[config.mk]
export PLATFORM = ihp-sg13g2
export DESIGN_NAME = non_restoring_divider
export DESIGN_NICKNAME = d
export VERILOG_FILES = /design/src/rtl/non_restoring_divider_pkg.sv /design/src/rtl/non_restoring_divider_addsub_step.sv /design/src/rtl/non_restoring_divider.sv
export SDC_FILE = /design/constraint.sdc
export NUM_CORES = 1
export LEC_CHECK = 0
export ABC_AREA = 1
export BUFFER_PORTS_ARGS = -buffer_cell sg13g2_buf_2
export CAP_MARGIN = 30
export CORE_MARGIN = 30
export CORE_UTILIZATION = 45
export DETAILED_ROUTE_END_ITERATION = 6
export PLACE_DENSITY = 0.65
export SYNTH_ARGS = -nofsm -noshare
export SYNTH_HDL_FRONTEND = slang
export SYNTH_SLANG_ARGS = --single-unit
[constraint.sdc]
create_clock -name clk -period 2.5 [get_ports clk]
set_clock_uncertainty 0.15 [all_clocks]
set_input_delay 0.75 -clock clk [delete_from_list [all_inputs] [get_ports clk]]
set_output_delay 0.75 -clock clk [all_outputs]
set_load 0.005 [all_outputs]
[src/rtl/non_restoring_divider_pkg.sv]
// Shared definitions for the non-restoring divider: FSM encoding, default width
// and the iteration-counter width helper.
package non_restoring_divider_pkg;

    typedef enum logic [1:0] {
        ST_IDLE = 2'd0,
        ST_ITER = 2'd1,
        ST_FIX  = 2'd2
    } state_t;

    localparam int DEFAULT_N = 4;

    // Counter must hold the value N itself, hence N+1 codes.
    function automatic int cnt_width(input int n);
        return $clog2(n + 1);
    endfunction

    localparam int DEFAULT_CNT_W = cnt_width(DEFAULT_N);

endpackage

[src/rtl/non_restoring_divider_addsub_step.sv]
// One combinational non-restoring iteration: shift {A,Qw} left, add or subtract M
// depending on the old sign of A, and shift the new quotient bit into Qw.
module nr_addsub_step
    import non_restoring_divider_pkg::*;
#(
    parameter int N = DEFAULT_N
) (
    input  logic [N:0]   i_a,
    input  logic [N-1:0] i_qw,
    input  logic [N:0]   i_m,
    output logic [N:0]   o_a,
    output logic [N-1:0] o_qw
);

    logic [N:0] w_a_sh;
    logic [N:0] w_a_new;

    assign w_a_sh = {i_a[N-1:0], i_qw[N-1]};

    // Sign of the partial remainder before the shift selects subtract or add.
    always_comb begin
        w_a_new = w_a_sh;
        if (i_a[N] == 1'b0) begin
            w_a_new = w_a_sh - i_m;
        end else begin
            w_a_new = w_a_sh + i_m;
        end
    end

    assign o_a  = w_a_new;
    assign o_qw = {i_qw[N-2:0], ~w_a_new[N]};

endmodule

[src/rtl/non_restoring_divider.sv]
// Sequential unsigned divider (non-restoring), one quotient bit per clock,
// with a start/busy/done handshake and a final remainder-correction state.
module non_restoring_divider
    import non_restoring_divider_pkg::*;
#(
    parameter int N = DEFAULT_N
) (
    input  logic         clk,
    input  logic         rst,
    input  logic         start,
    input  logic [N-1:0] X,
    input  logic [N-1:0] Y,
    output logic         busy,
    output logic         done,
    output logic         div_by_zero,
    output logic [N:0]   R,
    output logic [N-1:0] Q
);

    localparam int CNT_W = cnt_width(N);

    state_t             r_state;
    state_t             w_state_next;
    logic [N:0]         r_a;
    logic [N:0]         w_a_next;
    logic [N-1:0]       r_qw;
    logic [N-1:0]       w_qw_next;
    logic [N:0]         r_m;
    logic [N:0]         w_m_next;
    logic [CNT_W-1:0]   r_cnt;
    logic [CNT_W-1:0]   w_cnt_next;
    logic               r_busy;
    logic               w_busy_next;
    logic               r_done;
    logic               w_done_next;
    logic               r_dbz;
    logic               w_dbz_next;
    logic [N:0]         r_r;
    logic [N:0]         w_r_next;
    logic [N-1:0]       r_q;
    logic [N-1:0]       w_q_next;
    logic [N:0]         w_step_a;
    logic [N-1:0]       w_step_qw;
    logic [N:0]         w_fix_a;

    nr_addsub_step #(.N(N)) u_step (
        .i_a  (r_a),
        .i_qw (r_qw),
        .i_m  (r_m),
        .o_a  (w_step_a),
        .o_qw (w_step_qw)
    );

    // A negative final partial remainder is pulled back into [0, M).
    assign w_fix_a = r_a[N] ? (r_a + r_m) : r_a;

    // Next-state, datapath and output-register logic.
    always_comb begin
        w_state_next = r_state;
        w_a_next     = r_a;
        w_qw_next    = r_qw;
        w_m_next     = r_m;
        w_cnt_next   = r_cnt;
        w_r_next     = r_r;
        w_q_next     = r_q;
        w_dbz_next   = r_dbz;
        w_done_next  = 1'b0;
        case (r_state)
            ST_IDLE: begin
                if (start) begin
                    w_state_next = ST_ITER;
                    w_a_next     = '0;
                    w_qw_next    = X;
                    w_m_next     = {1'b0, Y};
                    w_cnt_next   = CNT_W'(N);
                end else begin
                    w_state_next = ST_IDLE;
                end
            end
            ST_ITER: begin
                w_a_next   = w_step_a;
                w_qw_next  = w_step_qw;
                w_cnt_next = r_cnt - CNT_W'(1);
                if (r_cnt == CNT_W'(1)) begin
                    w_state_next = ST_FIX;
                end else begin
                    w_state_next = ST_ITER;
                end
            end
            ST_FIX: begin
                w_a_next     = w_fix_a;
                w_r_next     = w_fix_a;
                w_q_next     = r_qw;
                w_dbz_next   = (r_m == '0);
                w_done_next  = 1'b1;
                w_state_next = ST_IDLE;
            end
            default: begin
                w_state_next = ST_IDLE;
            end
        endcase
        w_busy_next = (w_state_next != ST_IDLE);
    end

    // FSM state register.
    always_ff @(posedge clk) begin
        if (rst) begin
            r_state <= ST_IDLE;
        end else begin
            r_state <= w_state_next;
        end
    end

    // Datapath, counter and registered outputs.
    always_ff @(posedge clk) begin
        if (rst) begin
            r_a    <= '0;
            r_qw   <= '0;
            r_m    <= '0;
            r_cnt  <= '0;
            r_busy <= 1'b0;
            r_done <= 1'b0;
            r_dbz  <= 1'b0;
            r_r    <= '0;
            r_q    <= '0;
        end else begin
            r_a    <= w_a_next;
            r_qw   <= w_qw_next;
            r_m    <= w_m_next;
            r_cnt  <= w_cnt_next;
            r_busy <= w_busy_next;
            r_done <= w_done_next;
            r_dbz  <= w_dbz_next;
            r_r    <= w_r_next;
            r_q    <= w_q_next;
        end
    end

    assign busy        = r_busy;
    assign done        = r_done;
    assign div_by_zero = r_dbz;
    assign R           = r_r;
    assign Q           = r_q;

endmodule

==> flow_metrics.tcl, run 1 <==
set metrics [dict create \
    grt_first_pass_wirelength_um 8420 \
    start_kind "input pin" \
    worstPathRequired_ps 2450 \
    wl_per_cell_um 20.2 \
    finalCritPeriodShare_pct 61.7 \
    io_pins 23 \
    fp.dieH_um 141 \
    die_w_um 141 \
    gp_congestion 0.493 \
    nWellTaps 0 \
    grt_max_degree 9 \
    layout.nets 274 \
    leakage_nw 194 \
    cts_max_path_buffers 2 \
    holdWs_ps 156 \
    cts_setup_buffers 0 \
    setup_violations 0 \
    viasPerCell 5.21 \
    synthFlopType "dfrbpq_1" \
    ant_nets 0 \
    final_cell_mix "dfrbpq_1, tiehi, a21oi_1" \
    rows 21 \
    vias 1370 \
    routed_wl_um 5320 \
    cts_sinks 30 \
    drtPass1Iterations 4 \
    criticalPathCategory "in -> reg" \
    finalCriticalPeriod_ps 1540 \
    outcome "completed" \
    slowest_stage "nor2_1" \
    clock_latency_ps 220 \
    drc 0 \
    track_usage_pct 3.88 \
    initial_core_util_pct 46.0 \
    tns_ps 0 \
    ctsResizeCount 0 \
    h-tree-depth 3 \
    worstMarginPinSlew_ps 278 \
    area_growth_pct 19.2 \
    cp_max_fo 6 \
    cts-root-buf "buf_4" \
    netlist_area_mm2 0.00294 \
    multi_input_area_mm2 0.00128 \
    grt-ovfl-total 0 \
    fanout_violations 0 \
    ff_latch_area_mm2 0.00147 \
    maxCapViolations 0 \
    relSlewSlack_pct 88.9 \
    fillCellCount 374 \
    slew_viol_final 0 \
    grt_antenna_before_repair 0 \
    io_buffers 22 \
    vdd_drop_max_mv 2.98 \
    cts_tree "built" \
    hp-class "reg -> reg" \
    grt_pass1_vias 1404 \
    drive_above_1_share_pct 16.0 \
    critPathMaxStageDelay_ps 260 \
    hold_viol_final 0 \
    clk_pin_slew_worst_paths_ps 40 \
    coreArea_mm2 0.00640 \
    worst_slack_ps 958 \
    syn_inst 198 \
    ys_seq_area_share_pct 49.9 \
    ys_ff_latch 30 \
    critPathBufInv 2 \
    synth.distinct_cells 25 \
    cts_made_buffers 9 \
    crit_path_end_kind "flip-flop" \
    power_density_mw_per_mm2 306 \
    critical_path_arrival_ps 1490 \
    drt_iter0_drc 65 \
    avgSynthCellArea_um2 14.9 \
    die_area_mm2 0.0199 \
    critPathTopFamily "simple AND/OR/NAND/NOR gates" \
    diodes 0 \
    grt_setup_unrepaired "false" \
    pre_cts_slack_ps 740 \
    p_total_mw 1.07 \
    cts_hold_buf 0 \
    yosysWarnings 1 \
    fmax_mhz 648 \
    place_hpwl_um 4270 \
    crit_chain "buf_2 -> nand2_1 -> nand2_2 -> nor2_1 -> inv_1 -> and2_1 -> a21oi_1" \
]
==> cell families after synthesis <==
family,count (synthesis),share of synthesized area [%]
AOI/OAI and AO/OA,61,20.1
DFF,30,49.9
buffers and inverters,29,6.35
other,1,0.246
xor gates and xnor gates,9,4.44
and+or+nand+nor,68,18.9
==> where the power goes <==
part / internal [mW] / switching [mW] / total, mW
combinational: 0.0507 / 0.0778 / 0.128
sequential: 0.683 / 0.0175 / 0.701
clock: 0.134 / 0.112 / 0.246
total: 0.868 / 0.207 / 1.07
==> per-layer routing <==
metal	part of all wire, %	wire length (µm)	vias to the layer above	GRT usage (%)
Metal3	43	2270	11	6.23
Metal2	56	2990	583	9.67
Metal1	-	-	776	-
Metal5	0	0	-	0
Metal4	1.1	60	0	0
==> synth_stat cells (3+ instances only) <==
cell	instances	area share (%)
nand3_1	9	2.8
nor2_1	16	3.9
inv_1	23	4.3
buf_1	4	0.99
xnor2_1	7	3.5
nor3_1	3	0.92
nand2_2	5	1.8
nand2_1	27	6.7
o21ai_1	21	6.5
a21o_1	4	1.7
a21oi_1	30	9.2
a21oi_2	3	1.5
dfrbpq_1	30	50
==> cell type report <==
cell class                 instances  area share, %
clock buffer                       9           3.72
clock inverter                     2          0.310
inverter                          24           4.08
multi-input combinational        138           36.5
sequential                        30           41.9
tie                               30           6.20
timing repair buffer              30           7.34
==> through the flow <==
step | instance area, µm² | instances | utilization, %
after CTS | 3510 | 263 | 54.8
final | 3510 | 263 | 54.8
after floorplan | 3160 | 227 | -
after global routing | 3510 | 263 | 54.8
after detailed placement | 3370 | 252 | 52.6
after global placement | 3370 | 252 | 52.6
==> tightest hold or removal path: cells and delay by family (launching register included) <==
kind | cells | cell delay [ps]
flip-flops | 1 | 180
AO/OA/AOI/OAI | 1 | 50
AND/OR/NAND/NOR | 1 | 40
==> path summary, 6_finish.rpt <==
kind               start  cells after the start      end  slack, ps
setup / recovery   start                      7   r_a[4]        960
hold / removal      R[1]                      2     R[1]        160
setup reg to reg  r_m[1]                     12  r_qw[0]       1030
hold reg to reg     R[1]                      2     R[1]        160
==> registers in the layout, summed over array words and instances, names as in the netlist, 2 cells and up <==
name,cells
r_state,2
Q,4
R,5
r_cnt,3
r_qw,4
r_a,5
r_m,4
Note: power is estimated with default switching activity, not from simulation.
==> run 2: changes to the inputs <==
--- a/config.mk
+++ b/config.mk
@@ -11,7 +11,7 @@
 export CORE_MARGIN = 30
 export CORE_UTILIZATION = 45
 export DETAILED_ROUTE_END_ITERATION = 6
-export PLACE_DENSITY = 0.65
+export PLACE_DENSITY = 0.67
 export SYNTH_ARGS = -nofsm -noshare
 export SYNTH_HDL_FRONTEND = slang
 export SYNTH_SLANG_ARGS = --single-unit
==> constraint.sdc (replaced) <==
create_clock -name clk -period 1.2 [get_ports clk]
set_clock_uncertainty 0.15 [all_clocks]
set_input_delay 0.36 -clock clk [delete_from_list [all_inputs] [get_ports clk]]
set_output_delay 0.36 -clock clk [all_outputs]
set_load 0.005 [all_outputs]
==> run 2 against run 1 <==
The flow now finishes with violations (setup timing). Sequential share of layout area shrank 4.9 points. Combinational power rose to 2.8 times the previous value. Via count rose by 14%. Worst hold slack lost 3.2 ps. First-iteration DRC count rose by 57%. Clock power grew 130%. Worst setup slack got worse by 1100 ps. Cell count increased by 21%.
==> flow_metrics.tcl, run 2 (same netlist as run 1, synthesis figures left out) <==
set metrics [dict create \
    grt-ovfl-total 0 \
    intPower_mw 1.91 \
    grt_pass1_vias 1590 \
    initial_core_util_pct 46.0 \
    layout.nets 323 \
    p_switching_uw 479 \
    grt_antenna_before_repair 0 \
    cts_tree "built" \
    relSlewSlack_pct 93.4 \
    crit_chain "nor2_2 -> nand2_2 -> nand2_2 -> xnor2_1 -> xnor2_1 -> nand3_1 -> nand3_1 -> nand3_1 -> nand2_2 -> a21oi_2" \
    cts_made_buffers 9 \
    hold_viol_final 0 \
    r2r_setup_slack_ps -140 \
    p_total_mw 2.39 \
    cts_sinks 30 \
    finalCritPeriodShare_pct 111 \
    p_clk_share_pct 24.2 \
    drtPass1Iterations 4 \
    final_common_cell "buf_1" \
    clk_pin_slew_worst_paths_ps 40 \
    outcome "finished, violations left" \
    grt_max_degree 9 \
    maxCapViolations 0 \
    setup_violations 8 \
    place_hpwl_um 4570 \
    leakage_nw 170 \
    clock_latency_ps 220 \
    cts_max_path_buffers 2 \
    hold_end "R[3]" \
    viasPerCell 4.92 \
    crit_path_end_kind "flip-flop" \
    ff2ff_path_depth 10 \
    rows 21 \
    drt_iter0_drc 102 \
    track_usage_pct 4.16 \
    nWellTaps 0 \
    worstMarginPinSlew_ps 165 \
    drc 0 \
    route.metal3.wl_um 2380 \
    grt_first_pass_wirelength_um 9080 \
    vias 1561 \
    cp_max_fo 3 \
    slew_viol_final 0 \
    drive_above_1_share_pct 20.2 \
    fillCellCount 351 \
    vdd_drop_max_mv 8.91 \
    fmax_mhz 748 \
    critical_path_arrival_ps 1290 \
    power_density_mw_per_mm2 599 \
    slowest_stage "dfrbpq_2" \
    criticalPathCategory "reg -> reg" \
    start_kind "flip-flop" \
    worstPathRequired_ps 1150 \
    worst_slack_ps -136 \
    diodes 0 \
    fp.dieH_um 141 \
    area_growth_pct 35.4 \
    reg2reg_from "r_m[0]" \
    critPathTopFamily "simple AND/OR/NAND/NOR gates" \
    crit_path_start "r_m[0]" \
    critPathMaxStageDelay_ps 200 \
    hold-path-cell-count 2 \
    switching_share_pct 20.0 \
    fanout_violations 0 \
    worstHoldStart "R[3]" \
    comb_power_share_pct 14.9 \
    io_buffers 22 \
    io_pins 23 \
    cts_hold_buf 0 \
    die_w_um 141 \
    ant_nets 0 \
    finalCriticalPeriod_ps 1340 \
    violations "setup timing" \
    r2r_end "r_qw[0]" \
    fin_util_pct 62.3 \
    power_frac_seq_pct 60.9 \
    routed_wl_um 5750 \
    grt_setup_unrepaired "true" \
    critPathBufInv 0 \
    gp_congestion 0.474 \
    dr_wl_metal4_um 134 \
    wl_per_cell_um 18.1 \
    die_area_mm2 0.0199 \
    cts-root-buf "buf_4" \
    wl_metal2_um 3240 \
    coreArea_mm2 0.00640 \
    final_cell_mix "buf_1, tiehi, buf_2" \
    hp-class "reg -> reg" \
    h-tree-depth 3 \
]
## run 2: final cells by class
type / instances / area [µm²] / share of cell area (%)
Tie cell: 30 / 218 / 5.46
Timing Repair Buffer: 79 / 651 / 16.3
Sequential cell: 30 / 1480 / 37.0
Multi-Input combinational cell: 138 / 1320 / 33.1
Clock inverter: 2 / 10.9 / 0.273
Clock buffer: 14 / 167 / 4.19
Inverter: 24 / 143 / 3.60
## run 2: what timing repair did
item | 4_1_cts | 5_1_grt
setup buffers | 3 | 2
pin swaps | 10 | 5
setup endpoints to repair | 8 | 10
gates resized for setup | 8 | 2
## run 2: worst max-delay path by stage
| stage | cells past startpoint | to | slack (ps) |
|---|---|---|---|
| 2_1_floorplan | 12 | r_qw[0] | -40 |
| 3_5_place_dp | 9 | r_a[4] | -160 |
| 3_3_place_gp | 10 | r_qw[0] | -90 |
| 5_1_grt | 11 | r_a[4] | -250 |
| 4_1_cts | 9 | r_a[4] | -150 |
| 6_report | 10 | r_qw[0] | -140 |
## run 2: tightest hold or removal path, delay by kind of cell (launching register included)
| family | cells | cell delay (ps) |
|---|---|---|
| flops | 1 | 180 |
| simple gates | 1 | 40 |
| compound gates | 1 | 50 |
## run 2: stage by stage
| stage | setup TNS [ps] | cells | area, µm² | hold slack [ps] | worst slack [ps] |
|---|---|---|---|---|---|
| 2_1_floorplan | -78.7 | 227 | 3160 | 126 | -43.5 |
| 3_3_place_gp | -536 | 296 | 3730 | 141 | -91.6 |
| 3_5_place_dp | -779 | 296 | 3730 | 142 | -162 |
| 4_1_cts | -538 | 315 | 3970 | 154 | -151 |
| 5_1_grt | -1420 | 317 | 3990 | 160 | -248 |
| 6_report | -700 | 317 | 3990 | 152 | -136 |
## run 2: power by group through the flow
stage / Clock, mW / Sequential (mW) / Combinational, mW
after floorplan: 0 / 1.47 / 0.209
after global placement: 0 / 1.47 / 0.329
after detailed placement: 0 / 1.47 / 0.334
after CTS: 0.596 / 1.45 / 0.351
after global routing: 0.637 / 1.46 / 0.396
final: 0.578 / 1.46 / 0.356
## run 2: per-layer routing
layer | share of wire [%] | vias up | global-route usage [%]
Metal3 | 41 | 24 | 6.42
Metal4 | 2.3 | 0 | 0
Metal2 | 56 | 652 | 10.7
Metal1 | - | 885 | -
Metal5 | 0 | - | 0
==> run 3: changes to the inputs <==
--- a/config.mk
+++ b/config.mk
@@ -9,9 +9,10 @@
 export BUFFER_PORTS_ARGS = -buffer_cell sg13g2_buf_2
 export CAP_MARGIN = 30
 export CORE_MARGIN = 30
-export CORE_UTILIZATION = 45
+export CORE_UTILIZATION = 52
 export DETAILED_ROUTE_END_ITERATION = 6
-export PLACE_DENSITY = 0.67
+export MAX_ROUTING_LAYER = Metal4
+export PLACE_DENSITY = 0.77
 export SYNTH_ARGS = -nofsm -noshare
 export SYNTH_HDL_FRONTEND = slang
 export SYNTH_SLANG_ARGS = --single-unit
==> run 3 against run 2 <==
The run still ends with setup timing unresolved. Via count grew 2.8%. Worst hold slack lost 4.0 ps. Global-route usage grew 2.6 points. Die area shrank 7.8%. Clock power grew 0.9%. Register-to-register slack lost 40 ps. Non-clock buffer count grew 4. Maximum frequency shrank 3.0%. Critical path type unchanged. Largest power group unchanged. Highest routed layer unchanged.
==> flow_metrics.tcl, run 3 (same netlist as run 1, synthesis figures left out) <==
set metrics [dict create \
    crit_path_end_kind "flip-flop" \
    fmax_mhz 726 \
    die_w_um 135 \
    hold-path-cell-count 2 \
    violations "setup timing" \
    clk_pin_slew_worst_paths_ps 40 \
    pre_cts_slack_ps -121 \
    track_usage_pct 6.76 \
    ff2ff_path_depth 12 \
    grt_pass1_vias 1588 \
    worstPathRequired_ps 1160 \
    grt_antenna_before_repair 0 \
    h-tree-depth 3 \
    initial_core_util_pct 54.8 \
    slew_viol_final 0 \
    power_density_mw_per_mm2 600 \
    maxCapViolations 0 \
    start_kind "flip-flop" \
    cts_made_buffers 9 \
    cts-root-buf "buf_4" \
    setup_violations 8 \
    holdWs_ps 148 \
    coreArea_mm2 0.00538 \
    clock_latency_ps 220 \
    die_area_mm2 0.0183 \
    io_pins 23 \
    layout.nets 327 \
    cts_tree "built" \
    viasPerCell 5.00 \
    place_hpwl_um 4760 \
    grt-ovfl-total 0 \
    wl_per_cell_um 19.0 \
    finalCriticalPeriod_ps 1380 \
    r2r_end "r_qw[0]" \
    criticalPathCategory "reg -> reg" \
    outcome "finished, violations left" \
    gp_congestion 0.590 \
    hp-class "reg -> reg" \
    routed_wl_um 6110 \
    final_cell_mix "buf_1, tiehi, buf_2" \
    vdd_drop_max_mv 5.95 \
    hold_viol_final 0 \
    reg2reg_from "r_a[4]" \
    worstMarginPinSlew_ps 188 \
    worstHoldStart "R[2]" \
    drive_above_1_share_pct 19.3 \
    r2r_setup_slack_ps -180 \
    io_buffers 22 \
    cts_max_path_buffers 2 \
    finalCritPeriodShare_pct 115 \
    grt_first_pass_wirelength_um 9730 \
    tns_ps -914 \
    grt_setup_unrepaired "true" \
    grt_max_degree 9 \
    critical_path_arrival_ps 1340 \
    rows 19 \
    drt_iter0_drc 120 \
    final_common_cell "buf_1" \
    worst_slack_ps -178 \
    fanout_violations 0 \
    relSlewSlack_pct 92.5 \
    diodes 0 \
    drtPass1Iterations 6 \
    leakage_nw 103 \
    cp_max_fo 4 \
    cts_sinks 30 \
    nWellTaps 0 \
    hold_end "R[2]" \
    cts_hold_buf 0 \
    ant_nets 0 \
    vias 1604 \
    drc 0 \
    fp.dieH_um 135 \
    area_growth_pct 35.9 \
]
run 3: cell count changes in the layout (fill, tap and decap cells not counted):
cell | previous run | this run
a21oi_1 | 26 | 28
inv_1 | 25 | 24
nand2_1 | 24 | 23
buf_1 | 52 | 58
inv_2 | 0 | 1
a21oi_2 | 7 | 5
buf_4 | 10 | 9
buf_2 | 30 | 29
nand2_2 | 8 | 9
run 3: area by class of cell:
type	count	area, µm²
clock buffer	14	167
clock inverter	2	10.9
fill	279	1380
inverter	24	145
multi-input combinational	138	1310
sequential	30	1480
tie	30	218
timing repair buffer	83	671
run 3: routing by layer:
metal   global-route usage [%]  vias up  wire [µm]
Metal5                       -        -          0
Metal3                    6.66       60       2260
Metal1                       -      895          -
Metal2                    13.6      649       3500
Metal4                       0        0        344
run 3: how the worst max path moves through the flow:
stage                     slack, ps  endpoint  depth (start not counted)   start
after floorplan                 -40   r_qw[0]                         12  r_a[4]
after global placement          -80   r_qw[0]                         12  r_m[1]
after detailed placement       -120   r_qw[0]                         12  r_m[1]
after CTS                      -130    r_a[4]                          9  r_m[1]
after global routing           -280    r_a[4]                         11  r_a[4]
final                          -180   r_qw[0]                         12  r_a[4]
run 3: worst max-delay path: stages, from the launching register on:
cell,delay [ps]
dfrbpq_2,230
inv_8,30
nor2b_2,90
nand2_2,40
nand3_1,120
a21oi_2,120
nand2_2,60
nand3_1,60
nand2_1,70
nand2_2,40
nand3_1,140
nand2_2,60
a21oi_2,50
run 3: report_power, final:
group | total, mW | internal [mW] | switching (mW)
combinational | 0.359 | 0.157 | 0.202
sequential | 1.46 | 1.43 | 0.0317
clock | 0.583 | 0.325 | 0.258
run 3: timing repair:
| item | CTS | global route |
|---|---|---|
| setup endpoints to repair | 7 | 13 |
| resized for setup | 6 | 6 |
| setup buffers | 3 | 5 |
| pin swaps | 6 | 5 |
run 3: per-stage QoR:
step,area (µm²),power [mW],cells,util [%]
floorplan,3160,1.67,227,-
global placement,3730,1.79,297,69.3
detailed placement,3730,1.79,298,69.4
CTS,3950,2.39,317,73.5
global route,4000,2.49,321,74.4
finish,4000,2.40,321,74.4
